--- src/rtl/result_mem_arbiter.sv ---
// result_mem_arbiter: buffers processor result words in a small FIFO and shares one
// single-port result RAM between FIFO drains and host reads, round-robin.
module result_mem_arbiter #(
    parameter int DATA_W = 40,
    parameter int ADDR_W = 12,
    parameter int DEPTH  = 4
) (
    input  logic              clk,
    input  logic              rst,
    input  logic              proc_valid,
    input  logic [DATA_W-1:0] proc_data,
    output logic              proc_stall,
    output logic              overflow,
    input  logic              host_req,
    input  logic [ADDR_W-1:0] host_addr,
    output logic              host_ack,
    output logic [DATA_W-1:0] host_rdata,
    output logic              mem_we,
    output logic              mem_re,
    output logic [ADDR_W-1:0] mem_addr,
    output logic [DATA_W-1:0] mem_wdata,
    input  logic [DATA_W-1:0] mem_rdata,
    output logic [ADDR_W-1:0] wr_count,
    output logic              wrapped
);
    localparam int PW = $clog2(DEPTH);
    localparam logic [PW:0] FULL_CNT = DEPTH[PW:0];

    typedef enum logic [1:0] {IDLE, WR, RD, RD_DATA} state_t;

    state_t            state_q;
    logic [DATA_W-1:0] fifo_q [DEPTH];
    logic [PW-1:0]     rd_ptr_q, wr_ptr_q;
    logic [PW:0]       count_q, count_d;
    logic              last_host_q, overflow_q, host_ack_q, mem_we_q, mem_re_q, wrapped_q;
    logic [DATA_W-1:0] host_rdata_q, mem_wdata_q;
    logic [ADDR_W-1:0] mem_addr_q, wr_count_q;
    logic              full, pop, push, host_pend, grant_wr, grant_rd;

    always_comb begin
        full      = count_q == FULL_CNT;
        pop       = state_q == WR;
        push      = proc_valid && (!full || pop);
        // the ack cycle is still IDLE; the held request there belongs to the read just finished
        host_pend = host_req && !host_ack_q;
        grant_wr  = full || (count_q != '0 && (!host_pend || last_host_q));
        grant_rd  = host_pend && !grant_wr;
        count_d   = count_q + {{PW{1'b0}}, push} - {{PW{1'b0}}, pop};
    end

    always_ff @(posedge clk) begin
        if (push)
            fifo_q[wr_ptr_q] <= proc_data;
    end

    always_ff @(posedge clk or negedge rst) begin
        if (!rst) begin
            state_q      <= IDLE;
            rd_ptr_q     <= '0;
            wr_ptr_q     <= '0;
            count_q      <= '0;
            last_host_q  <= 1'b1;
            overflow_q   <= 1'b0;
            host_ack_q   <= 1'b0;
            host_rdata_q <= '0;
            mem_we_q     <= 1'b0;
            mem_re_q     <= 1'b0;
            mem_addr_q   <= '0;
            mem_wdata_q  <= '0;
            wr_count_q   <= '0;
            wrapped_q    <= 1'b0;
        end else begin
            count_q    <= count_d;
            wr_ptr_q   <= push ? wr_ptr_q + 1'b1 : wr_ptr_q;
            rd_ptr_q   <= pop ? rd_ptr_q + 1'b1 : rd_ptr_q;
            overflow_q <= overflow_q || (proc_valid && !push);
            mem_we_q   <= 1'b0;
            mem_re_q   <= 1'b0;
            host_ack_q <= 1'b0;
            case (state_q)
                IDLE: begin
                    if (grant_wr) begin
                        state_q     <= WR;
                        mem_we_q    <= 1'b1;
                        mem_addr_q  <= wr_count_q;
                        mem_wdata_q <= fifo_q[rd_ptr_q];
                    end else if (grant_rd) begin
                        state_q    <= RD;
                        mem_re_q   <= 1'b1;
                        mem_addr_q <= host_addr;
                    end
                end
                WR: begin
                    wr_count_q  <= wr_count_q + 1'b1;
                    wrapped_q   <= wrapped_q || (&wr_count_q);
                    last_host_q <= 1'b0;
                    state_q     <= IDLE;
                end
                RD: state_q <= RD_DATA;
                default: begin
                    host_rdata_q <= mem_rdata;
                    host_ack_q   <= 1'b1;
                    last_host_q  <= 1'b1;
                    state_q      <= IDLE;
                end
            endcase
        end
    end

    assign proc_stall = full;
    assign overflow   = overflow_q;
    assign host_ack   = host_ack_q;
    assign host_rdata = host_rdata_q;
    assign mem_we     = mem_we_q;
    assign mem_re     = mem_re_q;
    assign mem_addr   = mem_addr_q;
    assign mem_wdata  = mem_wdata_q;
    assign wr_count   = wr_count_q;
    assign wrapped    = wrapped_q;
endmodule

--- config.mk ---
export PLATFORM = asap7
export DESIGN_NAME = result_mem_arbiter
export DESIGN_NICKNAME = d
export VERILOG_FILES = /design/src/rtl/result_mem_arbiter.sv
export SDC_FILE = /design/constraint.sdc
export NUM_CORES = 1
export LEC_CHECK = 0
export BUFFER_PORTS_ARGS = -buffer_cell BUFx2_ASAP7_75t_R
export CORE_MARGIN = 0.5
export CORE_UTILIZATION = 52
export CORNER = BC
export CTS_CLUSTER_DIAMETER = 25
export CTS_CLUSTER_SIZE = 24
export DETAILED_ROUTE_END_ITERATION = 8
export GPL_TIMING_DRIVEN = 0
export PLACE_DENSITY = 0.78
export SYNTH_ARGS = -nofsm -noshare
export SYNTH_HDL_FRONTEND = slang
export SYNTH_SLANG_ARGS = --single-unit
--- constraint.sdc ---
# times in ps, capacitances in fF
create_clock -name clk -period 170 [get_ports clk]
set_input_delay 34 -clock clk [delete_from_list [all_inputs] [get_ports clk]]
set_output_delay 34 -clock clk [all_outputs]
set_load 0.5 [all_outputs]
# Word level (Yosys, flattened, before mapping)
# Memories as Yosys holds them, arrays and structs flattened. A register that Yosys moved wholly into a read port is not among the register bits.
# Index checks and enable logic that the tools add are counted.
[totals]
reg_bits = 79
ram_bits = 160
inputBits = 96
out_inout_bits = 110
word_cells = 61
mem_count = 1
[mem_list]
columns = ["memory", "depth", "word_bits", "rd", "rd_ports_with_merged_regs", "write_ports", "line_no", "rtl"]
rows = [
  ["fifo_q", 4, 40, 1, 1, 1, "32", "logic [DATA_W-1:0] fifo_q [DEPTH];"],
]
[classes]
n_addsub = 5
n_eq_ne = 4
muxes = 14
reduce_logical = 24
[op_table]
columns = ["operator", "count"]
rows = [
  ["12-bit two-way mux", 2],
  ["12-bit by 1-bit adder with 12-bit output (second input constant)", 1],
  ["12-bit AND reduction", 1],
  ["1-bit two-way mux", 8],
  ["1-bit zero test", 6],
  ["1-bit logical AND", 5],
  ["1-bit logical OR", 5],
  ["2-bit by 1-bit adder with 2-bit output (second input constant)", 2],
  ["2-bit two-way mux", 2],
  ["2-bit one-hot mux with 2 select lines", 1],
  ["2-bit AND reduction", 2],
  ["3-bit by 1-bit adder with 3-bit output", 1],
  ["3-bit equality test (second input constant)", 1],
  ["3-bit != test (second input constant)", 1],
  ["3-bit nonzero test", 1],
  ["3-bit OR reduction", 1],
  ["3-bit by 1-bit subtractor with 3-bit output", 1],
  ["2-bit by 1-bit equality test with 1-bit output (second input constant)", 1],
  ["2-bit equality test (second input constant)", 1],
  ["2-bit zero test", 1],
  ["1-bit one-hot mux with 2 select lines", 1],
  ["2-bit nonzero test", 1],
  ["2-bit OR reduction", 1],
]

# Longest topological paths before layout
# Gate-level depths: netlist (run 1).
[depth]
depth_word = 11
mapped_depth = 7
ltp_nobuf = 6

# Worst setup path after synthesis (run 1)
# OpenSTA, ideal clock, no wires.
[synth_timing]
path_kind = "reg2reg"
startpoint = "register count_q[1]"
endpoint = "memory fifo_q[0][0]"
setup_ps = 15.2
arrival_time_ps = 176.2
slack_ps = -21.4
path_stages_with_launch = 7
path_buffers = 2
period_less_slack_ps = 191.4
cell_sequence = "DFFASRHQNx1 -> NAND2x1 -> AO211x2 -> BUFx3 -> BUFx3 -> AND3x1 -> AO21x1"
[synth_via]
elab_chain_len = 6
[synth_rtl]
columns = ["element", "line_no", "rtl"]
rows = [
  ["start: declaration", "34", "logic [PW:0] count_q, count_d;"],
  ["start signal: assignment", "73", "count_q <= count_d;"],
  ["3-bit equality test", "41", "full = count_q == FULL_CNT;"],
  ["1-bit zero test", "43", "push = proc_valid && (!full || pop);"],
  ["1-bit logical OR", "43", ""],
  ["1-bit logical AND", "43", ""],
  ["1-bit two-way mux", "52", "if (push)"],
  ["1-bit two-way mux (implied by the code)", "53", "fifo_q[wr_ptr_q] <= proc_data;"],
  ["end: declaration", "32", ""],
]
# Every way passes these cells.

# Worst setup path in the final report (run 1)
[layout_timing]
startpoint = "register count_q[2]"
endpoint = "output port proc_stall"
[layout_via]
elab_chain_len = 1
[layout_rtl]
columns = ["element", "line_no", "rtl"]
rows = [
  ["3-bit equality test", "41", ""],
  ["end: declaration", "12", "output logic proc_stall,"],
]
# Every way passes these cells.

==> results by group, run 1 <==
Finish
  – Layout cell share with drive strength beyond 1: 0.447
  – Nets: 2224
  – Layout area overhead: 39.1%
  – Post-route cell area: 258 sq um
  – Final Non-Filler Cells: 2274
  – Fillers: 1585
  – Diodes inserted: 0
  – Final core occ: 0.736

Setup path
  – Reg2reg end: mem_wdata[9]
  – CP top delay family: flip-flops
  – Worst EP required: 136 ps
  – Worst path slowest cell: DFFASRHQNx1
  – FF-to-FF path depth: 7
  – Worst reg-to-reg setup slack: -31 ps
  – WS Path Type: reg2out
  – Crit. End Element: output pin
  – Crit-path max cell delay: 53 ps
  – Worst-path maximum fanout: 4
  – Crit path buf inv count: 2
  – Cell Chain, Critical Path: INVx1, AND2x4, BUFx6f
  – Reg2reg start: count_q[0]
  – Worst Setup SP: count_q[2]
  – Arr. time, crit path: 168 ps
  – CP startpoint kind: register

Power
  – Leakage power: 161 nW
  – Switching share of power: 0.342
  – Gate power share: 0.574
  – Clock Power Share: 0.081
  – Max VDD drop: 18.0 mV
  – Pwr/cell area: 58500 nW/um^2
  – Reg power frac: 0.345
  – P_int: 9.91 mW
  – Switching Power: 5.15 mW
  – Power Total: 15.1 mW

Floorplanning
  – Initial Util: 0.529
  – Die Y: 19.9 microns
  – Chip Width: 19.9 microns
  – Core area: 350 sq um
  – Die area: 395 sq um
  – I/O Pins: 206
  – Row count: 69

Logic synthesis
  – Distinct cells, synth: 28
  – Seq cells post-synth: 279
  – Post-synthesis average cell area: 0.131 sq um
  – Post-synthesis cell count: 1413
  – Ys async rst share: 0.427
  – Seq/Total Area, Yosys: 0.495
  – Cell Area, Synth: 185 sq um
  – Synth warn: 1
  – Post-synth top flop: DFFHQNx1

Clock network
  – Num CTS Buffers: 15
  – CTS tree: done
  – Clk buf depth: 3
  – H-tree depth: 1
  – TritonCTS Sinks: 279
  – Clock root cell: BUFx4
  – Clk pin slew, worst setup/hold paths: 21 ps
  – Worst-skew pair later-pin latency: 72 ps

Timing
  – RSZ-0062 raised after global routing: yes
  – Skew final: 7.19 ps
  – Max Freq: 4.95 GHz
  – Final Hold Vio Count: 0
  – Crit share post-route: 1.19
  – Crit path time final: 202 ps
  – Max-slew headroom: 0.685
  – Slew @ Worst Pin: 101 ps
  – Crit path setup slack, layout: -31.9 ps
  – Final setup viols: 331
  – Fin. max-slew vios: 0

GRT
  – Total GRT Usage: 0.147
  – Vias in the first global route: 14500
  – First-pass GRT wire length: 7320 microns
  – Largest net degree at the start of global routing: 56
  – Overflow after GRT: 0

Placement
  – Post-DP HPWL: 2840 microns
  – Post-place setup slack: -34.3 ps
  – Dpl cell area: 211 sq um
  – PortBufs: 205
  – Placed Cells: 1876
  – Placer Congestion: 0.561

Detailed routing
  – Vias: 15900
  – Routed M2 length: 1610 microns
  – Final ANT Viol Nets: 0
  – Initial drt markers: 388
  – Residual DRC: 0
  – Routed wl M3: 2530 microns
  – Routed vias/inst: 7.00
  – Total Wirelength: 4960 microns
  – DRT Pass-1 Iters: 4
  – WL per Instance: 2.18 microns
  – M4 wire length: 661 microns

Hold path
  – Hold Startpoint: proc_data[5]
  – Hold path depth: 4
  – Worst Hold Class: in2reg
  – Hold Path Sink: fifo_q[0][5]

Run status
  – Status: finished with violations
  – Failing checks: setup timing

Run
  – Max-Cap Viols: 0
-- what timing repair did --
action,in CTS,in global routing
setup endpoints to repair,367,379
hold endpoints to repair,264,21
hold buffers,180,19
pin swaps,134,60
resized for setup,353,67
gates cloned,38,2
setup buffers,98,50
-- metal layers --
metal	global-route usage	vias to the layer above	share of wire
M3	0.315	1404	0.51
M7	0	-	0.00060
M5	0.0319	2	0.032
M4	0.0253	204	0.13
M6	0	2	0
M2	0.340	8424	0.32
M1	-	5877	-
-- state kept, by name, indices dropped and copies added, names as in the netlist --
name and cells:
fifo_q 160, host_rdata 40, mem_wdata 40, mem_addr 12
wr_count 12, count_q 3, rd_ptr_q 2, state_q 2
wr_ptr_q 2, host_ack 1, last_host_q 1, mem_re 1
mem_we 1, overflow 1, wrapped 1
-- layout by cell type (no fill, tap or decap), types with 10 or more instances in the layout --
master,n
BUFx3,232
AND2x4,40
DFFASRHQNx1,119
DFFHQNx1,160
OR3x1,90
AOI21x1,41
NOR2x1,16
OA211x2,81
AOI22x1,12
BUFx2,344
NAND2x1,84
BUFx4f,10
XNOR2x2,13
TIEHIx1,119
BUFx12f,26
BUFx8,12
AO21x1,162
AND3x1,85
AO32x1,12
INVx1,273
BUFx6f,74
OA21x2,87
-- synth_stat cells, types with 2 or more instances --
library cell | count | share of area
INVx1 | 279 | 0.066
NAND2x1 | 88 | 0.042
OR3x1 | 91 | 0.043
XOR2x2 | 2 | 0.0017
AO211x2 | 2 | 0.0025
OA21x2 | 87 | 0.048
AOI22x1 | 12 | 0.0094
OR5x1 | 4 | 0.0025
NOR2x1 | 18 | 0.0085
DFFASRHQNx1 | 119 | 0.24
OR2x2 | 4 | 0.0019
XNOR2x2 | 13 | 0.011
AND2x2 | 44 | 0.021
AND3x1 | 86 | 0.041
BUFx2 | 88 | 0.035
OA211x2 | 81 | 0.051
AOI21x1 | 41 | 0.026
OAI21x1 | 2 | 0.0013
BUFx3 | 11 | 0.0052
BUFx6f | 2 | 0.0016
AO32x1 | 12 | 0.0076
AO21x1 | 162 | 0.077
DFFHQNx1 | 160 | 0.25
-- per-stage QoR --
| stage | hold WS, ps | setup TNS, ps |
|---|---|---|
| CTS | 0.0691 | -4544 |
| finish | 1.19 | -5693 |
| floorplan | 8.21 | -2339 |
| global placement | 37.3 | -7444 |
| global route | -0.559 | -6804 |
| detailed placement | 37.7 | -6156 |
-- final cells by class --
type	count	area [sq um]	area share
clock buffer	24	3.06	0.0119
timing repair inverter	1	0.117	0.000453
tap	138	4.02	0.0156
timing repair buffer	587	52.6	0.204
tie	119	5.21	0.0202
multi-input combinational	752	76.4	0.296
inverter	280	12.5	0.0486
buffer	92	11.6	0.0449
sequential	279	91.8	0.356
clock inverter	2	0.423	0.00164
-- power groups by stage --
stage	registers [mW]	clock network [mW]	logic [mW]
after global placement	5.31	0	6.39
after global routing	5.25	1.28	8.93
after CTS	5.18	1.22	8.17
after detailed placement	5.33	0	6.47
after floorplan	5.25	0	5.27
final	5.19	1.23	8.64
-- how the worst max path moves through the flow --
| stage | to | depth (start not counted) |
|---|---|---|
| CTS | proc_stall | 3 |
| global route | proc_stall | 3 |
| finish | proc_stall | 3 |
| floorplan | fifo_q[0][0] | 6 |
| detailed placement | fifo_q[1][23] | 6 |
| global placement | last_host_q | 1 |
-- cells by family (layout without fill, tap and decap cells) --
kind of cell / count (synthesis) / after routing / synth area share
AOI/OAI and AO/OA: 399 / 399 / 0.222
buffers and inverters: 381 / 986 / 0.108
and+or+nand+nor: 336 / 336 / 0.160
DFF: 279 / 279 / 0.495
xor gates and xnor gates: 16 / 16 / 0.0139
adders and majority gates: 1 / 1 / 0.00110
other: 1 / 119 / 0.000236
-- tightest hold or removal path, delay by kind of cell --
kind	cells	cell delay [ps]
buffers and inverters	2	25
AOI/OAI and AO/OA	1	12
and+or+nand+nor	1	12
Power figures use the tool's default switching activity.
==> inputs of run 2 (changes only) <==
==> config.mk (replaced) <==
export PLATFORM = asap7
export DESIGN_NAME = result_mem_arbiter
export DESIGN_NICKNAME = d
export VERILOG_FILES = /design/src/rtl/result_mem_arbiter.sv
export SDC_FILE = /design/constraint.sdc
export NUM_CORES = 1
export LEC_CHECK = 0
export CORE_MARGIN = 0.5
export CORE_UTILIZATION = 55
export CORNER = BC
export CTS_CLUSTER_DIAMETER = 25
export CTS_CLUSTER_SIZE = 24
export DETAILED_ROUTE_END_ITERATION = 8
export DONT_BUFFER_PORTS = 1
export GPL_TIMING_DRIVEN = 0
export PLACE_DENSITY = 0.76
export SYNTH_ARGS = -nofsm -noshare
export SYNTH_HDL_FRONTEND = slang
export SYNTH_SLANG_ARGS = --single-unit
==> run 2 against run 1 <==
Net effect:
- critical path depth up 5
- sequential share of layout area up 2.3 points
- combinational power down 11%
- largest cell class unchanged
- sequential power about the same
- core utilization down 0.60 points
- final cell count down 7.3%
- the run still ends with setup timing unresolved
==> results by group, run 2 (synthesis gave the netlist of run 1 again) <==
Clock network
  – Clock root cell: BUFx4
  – Worst-skew pair later-pin latency: 72 ps
  – CTS tree: done
  – Num CTS Buffers: 15
  – Clk pin slew, worst setup/hold paths: 23 ps
  – Clk buf depth: 3
  – H-tree depth: 1
  – TritonCTS Sinks: 279

Timing
  – Skew final: 7.50 ps
  – Fin. max-slew vios: 0
  – Max Freq: 4.91 GHz
  – Final Hold Vio Count: 0
  – RSZ-0062 raised after global routing: yes
  – Final setup viols: 274
  – Crit share post-route: 1.20
  – Max-slew headroom: 0.394
  – Crit path setup slack, layout: -33.7 ps
  – Slew @ Worst Pin: 194 ps
  – Crit path time final: 204 ps
  – WHS: 2.25 ps

Detailed routing
  – Residual DRC: 0
  – Total Wirelength: 4730 microns
  – Routed vias/inst: 7.16
  – Vias: 15100
  – DRT Pass-1 Iters: 4
  – Initial drt markers: 285
  – WL per Instance: 2.25 microns
  – Final ANT Viol Nets: 0

Setup path
  – WS Path Type: reg2reg
  – Crit. End Element: register
  – Arr. time, crit path: 265 ps
  – Reg2reg start: count_q[1]
  – Worst reg-to-reg setup slack: -34 ps
  – Worst path slowest cell: DFFASRHQNx1
  – Reg2reg end: fifo_q[2][3]
  – Crit-path max cell delay: 53 ps
  – CP startpoint kind: register
  – Worst EP required: 231 ps
  – CP endpoint: fifo_q[2][3]
  – Worst-path maximum fanout: 7
  – Crit path buf inv count: 4
  – Worst Setup SP: count_q[1]
  – Critical Path Stages: 8
  – Cell Chain, Critical Path: NAND2x1, BUFx3, AO211x2, BUFx3, NAND2x2, BUFx6f, BUFx6f, AO21x1
  – CP top delay family: buffers and inverters
  – FF-to-FF path depth: 8

Floorplanning
  – Die Y: 19.4 microns
  – I/O Pins: 206
  – Row count: 67
  – Chip Width: 19.4 microns
  – Core area: 331 sq um
  – Die area: 374 sq um
  – Initial Util: 0.559

Power
  – Max VDD drop: 17.4 mV
  – Pwr/cell area: 58300 nW/um^2
  – Leakage power: 146 nW

Hold path
  – Worst Hold Class: in2reg

Finish
  – Post-route cell area: 242 sq um
  – Commonest non-fill, non-tap cell in the layout: BUFx2
  – Nets: 2061
  – Commonest non-fill, non-tap cells in the layout: BUFx2 (351), INVx1 (272), AO21x1 (161)
  – Final Non-Filler Cells: 2107
  – Fillers: 1516
  – Layout area overhead: 30.5%
  – Register name with the most flops: fifo_q
  – Max FFs per register: 160
  – Diodes inserted: 0
  – Layout cell share with drive strength beyond 1: 0.403

GRT
  – First-pass GRT wire length: 6940 microns
  – Total GRT Usage: 0.146
  – Overflow after GRT: 0
  – Largest net degree at the start of global routing: 67
  – Vias in the first global route: 13700

Placement
  – Dpl cell area: 195 sq um
  – Post-DP HPWL: 2640 microns
  – Placed Cells: 1665
  – PortBufs: 0
  – Placer Congestion: 0.566

Run status
  – Failing checks: setup timing
  – Status: finished with violations

Run
  – Max-Cap Viols: 0
==> run 2: cell types whose count changed in the layout (fill, tap and decap cells not counted), moves of 2 or more <==
cell,delta
BUFx16f,-2
BUFx12f,-9
BUFx3,-166
BUFx6f,+9
BUFx2,+7
INVx5,+2
BUFx4f,-4
==> run 2: power by group <==
| group | internal, mW | leakage [nW] | total, mW | switching (mW) |
|---|---|---|---|---|
| registers | 4.54 | 38.6 | 5.20 | 0.659 |
| logic | 4.18 | 105 | 7.68 | 3.50 |
| clock network | 0.442 | 2.61 | 1.22 | 0.774 |
==> run 2: area by class of cell <==
| type | count | area, sq um | area share |
|---|---|---|---|
| flip-flops and latches | 279 | 91.8 | 0.380 |
| multi-input cells | 752 | 76.4 | 0.316 |
| repair buffers | 420 | 36.1 | 0.149 |
| inverters | 280 | 12.6 | 0.0519 |
| plain buffers | 95 | 12.1 | 0.0500 |
| tie cells | 119 | 5.21 | 0.0215 |
| well taps | 134 | 3.91 | 0.0162 |
| clock buffers | 24 | 3.06 | 0.0127 |
| clock inverters | 2 | 0.423 | 0.00175 |
| repair inverters | 2 | 0.204 | 0.000844 |
==> run 2: what timing repair did <==
| action | 4_1_cts | 5_1_grt |
|---|---|---|
| pin swaps | 38 | 92 |
| hold buffers | 277 | 27 |
| endpoints found under the hold margin | 336 | 38 |
| cloned | 28 | 12 |
| setup buffers | 63 | 22 |
| setup endpoints to repair | 276 | 286 |
==> run 2: worst min-delay path: cells and delay by family <==
family / cells / cell delay (ps)
AOI/OAI and AO/OA: 1 / 14
buffers and inverters: 3 / 38
==> run 2: worst min path at each step <==
stage	depth (start not counted)	slack (ps)	start	to
floorplan	0	8	rst	last_host_q
global placement	0	19	rst	mem_addr[4]
detailed placement	0	19	rst	mem_addr[4]
CTS	5	0.09	host_addr[9]	mem_addr[9]
global route	4	-0.07	proc_data[36]	fifo_q[1][36]
finish	4	2	proc_data[10]	fifo_q[1][10]
==> run 2: metal layers <==
layer | vias up | track usage | routed length, microns
M7 | - | 0 | 0
M6 | 0 | 0 | 0
M5 | 0 | 0.0249 | 137
M4 | 199 | 0.0219 | 600
M3 | 1303 | 0.317 | 2410
M2 | 8035 | 0.344 | 1580
M1 | 5552 | - | -
==> run 2: stage by stage <==
step,utilization,setup WS [ps],TNS (ps),power [mW]
finish,0.730,-33.7,-6229,14.1
global route,0.730,-36.1,-6853,14.5
CTS,0.706,-28.0,-4948,13.6
detailed placement,0.590,-36.6,-6653,11.2
global placement,0.590,-33.1,-6084,11.1
floorplan,-,-17.0,-2339,10.5
==> inputs of run 3 (changes only) <==
--- a/config.mk
+++ b/config.mk
@@ -5,15 +5,15 @@
 export SDC_FILE = /design/constraint.sdc
 export NUM_CORES = 1
 export LEC_CHECK = 0
+export ABC_AREA = 1
 export CORE_MARGIN = 0.5
-export CORE_UTILIZATION = 55
+export CORE_UTILIZATION = 44
 export CORNER = BC
 export CTS_CLUSTER_DIAMETER = 25
 export CTS_CLUSTER_SIZE = 24
 export DETAILED_ROUTE_END_ITERATION = 8
 export DONT_BUFFER_PORTS = 1
 export GPL_TIMING_DRIVEN = 0
-export PLACE_DENSITY = 0.76
 export SYNTH_ARGS = -nofsm -noshare
 export SYNTH_HDL_FRONTEND = slang
 export SYNTH_SLANG_ARGS = --single-unit
==> run 3 against run 2 <==
Net effect:
- the flow still finishes with violations (setup timing)
- final cell count rose by 0.19%
- cell area fell by 0.28%
- hold slack improved by 1.1 ps
- largest cell class unchanged
- largest power group unchanged
- highest routed layer unchanged
==> results by group, run 3 <==
Finish
  – Nets: 2049
  – Diodes inserted: 0
  – Layout area overhead: 28.8%
  – Commonest non-fill, non-tap cell in the layout: BUFx2
  – Final core occ: 0.571
  – Layout cell share with drive strength beyond 1: 0.391
  – Max FFs per register: 160
  – Register name with the most flops: fifo_q
  – Fillers: 2180
  – Commonest non-fill, non-tap cells in the layout: BUFx2 (416), INVx1 (248), AO21x1 (205)

Timing
  – Fin. max-slew vios: 0
  – Final Hold Vio Count: 0
  – Crit path setup slack, layout: -36.0 ps
  – WHS: 3.40 ps
  – Slew @ Worst Pin: 226 ps
  – Max-slew headroom: 0.295
  – Crit path time final: 206 ps
  – Skew final: 4.39 ps
  – RSZ-0062 raised after global routing: yes
  – Final setup viols: 265
  – Max Freq: 4.86 GHz
  – Crit share post-route: 1.21

Floorplanning
  – Die area: 467 sq um
  – Die Y: 21.6 microns
  – Initial Util: 0.443
  – Chip Width: 21.6 microns
  – Row count: 76
  – I/O Pins: 206
  – Core area: 422 sq um

Logic synthesis
  – Post-synth top area share: 0.249
  – Cell Area, Synth: 187 sq um
  – Seq cells post-synth: 279
  – Post-synthesis average cell area: 0.133 sq um
  – Synth top cells by count: INVx1 (251), AO21x1 (205), NAND2x1 (169)
  – Ranking of synthesized cells by area: DFFHQNx1 (25%), DFFASRHQNx1 (24%), AO21x1 (9.6%)
  – Ys async rst share: 0.427
  – Distinct cells, synth: 25
  – Seq/Total Area, Yosys: 0.490
  – Most frequent cell after synthesis: INVx1
  – Synth warn: 1
  – Post-synth top flop: DFFHQNx1
  – Cell taking the most area after synthesis: DFFHQNx1
  – Post-synthesis cell count: 1409

Detailed routing
  – DRT Pass-1 Iters: 4
  – Initial drt markers: 288
  – Final ANT Viol Nets: 0
  – Total Wirelength: 4270 microns
  – WL per Instance: 2.02 microns
  – Vias: 13600
  – Routed vias/inst: 6.42
  – Residual DRC: 0

Setup path
  – Cell Chain, Critical Path: NAND2x1, NOR2x2, AOI21x1, BUFx6f, NAND2x2, BUFx6f, NAND2x1, OA21x2
  – Worst-path maximum fanout: 10
  – Crit-path max cell delay: 47 ps
  – Worst EP required: 231 ps
  – Crit path buf inv count: 2
  – CP top delay family: simple AND/OR/NAND/NOR gates
  – Crit. End Element: register
  – Worst path slowest cell: DFFASRHQNx1
  – WS Path Type: reg2reg
  – Arr. time, crit path: 267 ps
  – CP startpoint kind: register

Run
  – Max-Cap Viols: 0

Placement
  – Placer Congestion: 0.544
  – Post-DP HPWL: 2630 microns
  – Post-place setup slack: -78.9 ps
  – PortBufs: 0

Clock network
  – Clk pin slew, worst setup/hold paths: 22 ps
  – CTS tree: done
  – H-tree depth: 1
  – Clock root cell: BUFx4
  – TritonCTS Sinks: 279
  – Num CTS Buffers: 15
  – Clk buf depth: 3
  – Worst-skew pair later-pin latency: 69 ps

GRT
  – Vias in the first global route: 12600
  – First-pass GRT wire length: 6440 microns
  – Total GRT Usage: 0.107
  – Overflow after GRT: 0
  – Largest net degree at the start of global routing: 76

Power
  – Pwr/cell area: 57700 nW/um^2
  – Max VDD drop: 18.4 mV
  – Leakage power: 135 nW

Run status
  – Failing checks: setup timing
  – Status: finished with violations

Hold path
  – Worst Hold Class: in2reg
[run 3: path summary, 6_finish.rpt]
check	from	end	slack, ps	cells past startpoint
max	count_q[1]	fifo_q[1][11]	-36	8
min	proc_data[3]	fifo_q[1][3]	3	4
max reg2reg	count_q[1]	fifo_q[1][11]	-36	8
min reg2reg	wrapped	wrapped	38	1
max in group asynchronous	rst	mem_wdata[15]	67	5
min in group asynchronous	rst	host_rdata[9]	4	4
[run 3: stage by stage]
| step | std cells | TNS, ps | power (mW) | instance area [sq um] |
|---|---|---|---|---|
| after floorplan | 1527 | -8822 | 11.2 | 199 |
| after global placement | 1679 | -13604 | 11.9 | 203 |
| after detailed placement | 1679 | -14152 | 11.9 | 203 |
| after CTS | 2056 | -6319 | 13.5 | 234 |
| after global routing | 2111 | -8929 | 14.4 | 241 |
| final | 2111 | -6623 | 13.9 | 241 |
[run 3: metal layers]
metal | GRT usage | part of all wire | up-vias | wire, microns
M7 | 0 | 0 | - | 0
M5 | 0.0156 | 0.025 | 0 | 107
M1 | - | - | 5321 | -
M6 | 0 | 0 | 0 | 0
M3 | 0.225 | 0.49 | 688 | 2100
M4 | 0.0191 | 0.089 | 108 | 381
M2 | 0.262 | 0.39 | 7433 | 1680
[run 3: logic make-up after synthesis]
group | Yosys count | share of synthesized area
other | 1 | 0.000234
buffers and inverters | 332 | 0.0934
adder cells (fa/ha/maj) | 1 | 0.00109
AO/OA/AOI/OAI | 449 | 0.242
XOR/XNOR | 14 | 0.0120
AND/OR/NAND/NOR | 333 | 0.161
flip-flops | 279 | 0.490
[run 3: worst register-to-register path, stage by stage (launching register included)]
cell and delay [ps]:
DFFASRHQNx1 47, NAND2x1 22, NOR2x2 16, AOI21x1 16
BUFx6f 19, NAND2x2 21, BUFx6f 24, NAND2x1 16
OA21x2 16
[run 3: layout make-up]
type,instances,area (sq um),area share
flip-flops and latches,279,91.8,0.381
multi-input cells,799,83.8,0.348
repair buffers,407,31.7,0.132
inverters,252,11.1,0.0460
plain buffers,79,9.67,0.0401
tie cells,119,5.21,0.0216
well taps,152,4.43,0.0184
clock buffers,23,2.99,0.0124
clock inverters,1,0.350,0.00145
[run 3: timing repair]
action / 4_1_cts / 5_1_grt
pin swaps: 9 / 8
cloned: 4 / 8
hold endpoints to repair: 335 / 39
hold buffers: 343 / 31
setup buffers: 6 / 17
endpoints found under the setup margin: 238 / 284
[run 3: report_power, final]
| part | leakage, nW | switching [mW] | internal (mW) |
|---|---|---|---|
| Combinational | 94.9 | 3.91 | 3.67 |
| Sequential | 37.9 | 0.683 | 4.43 |
| Clock | 2.52 | 0.772 | 0.432 |
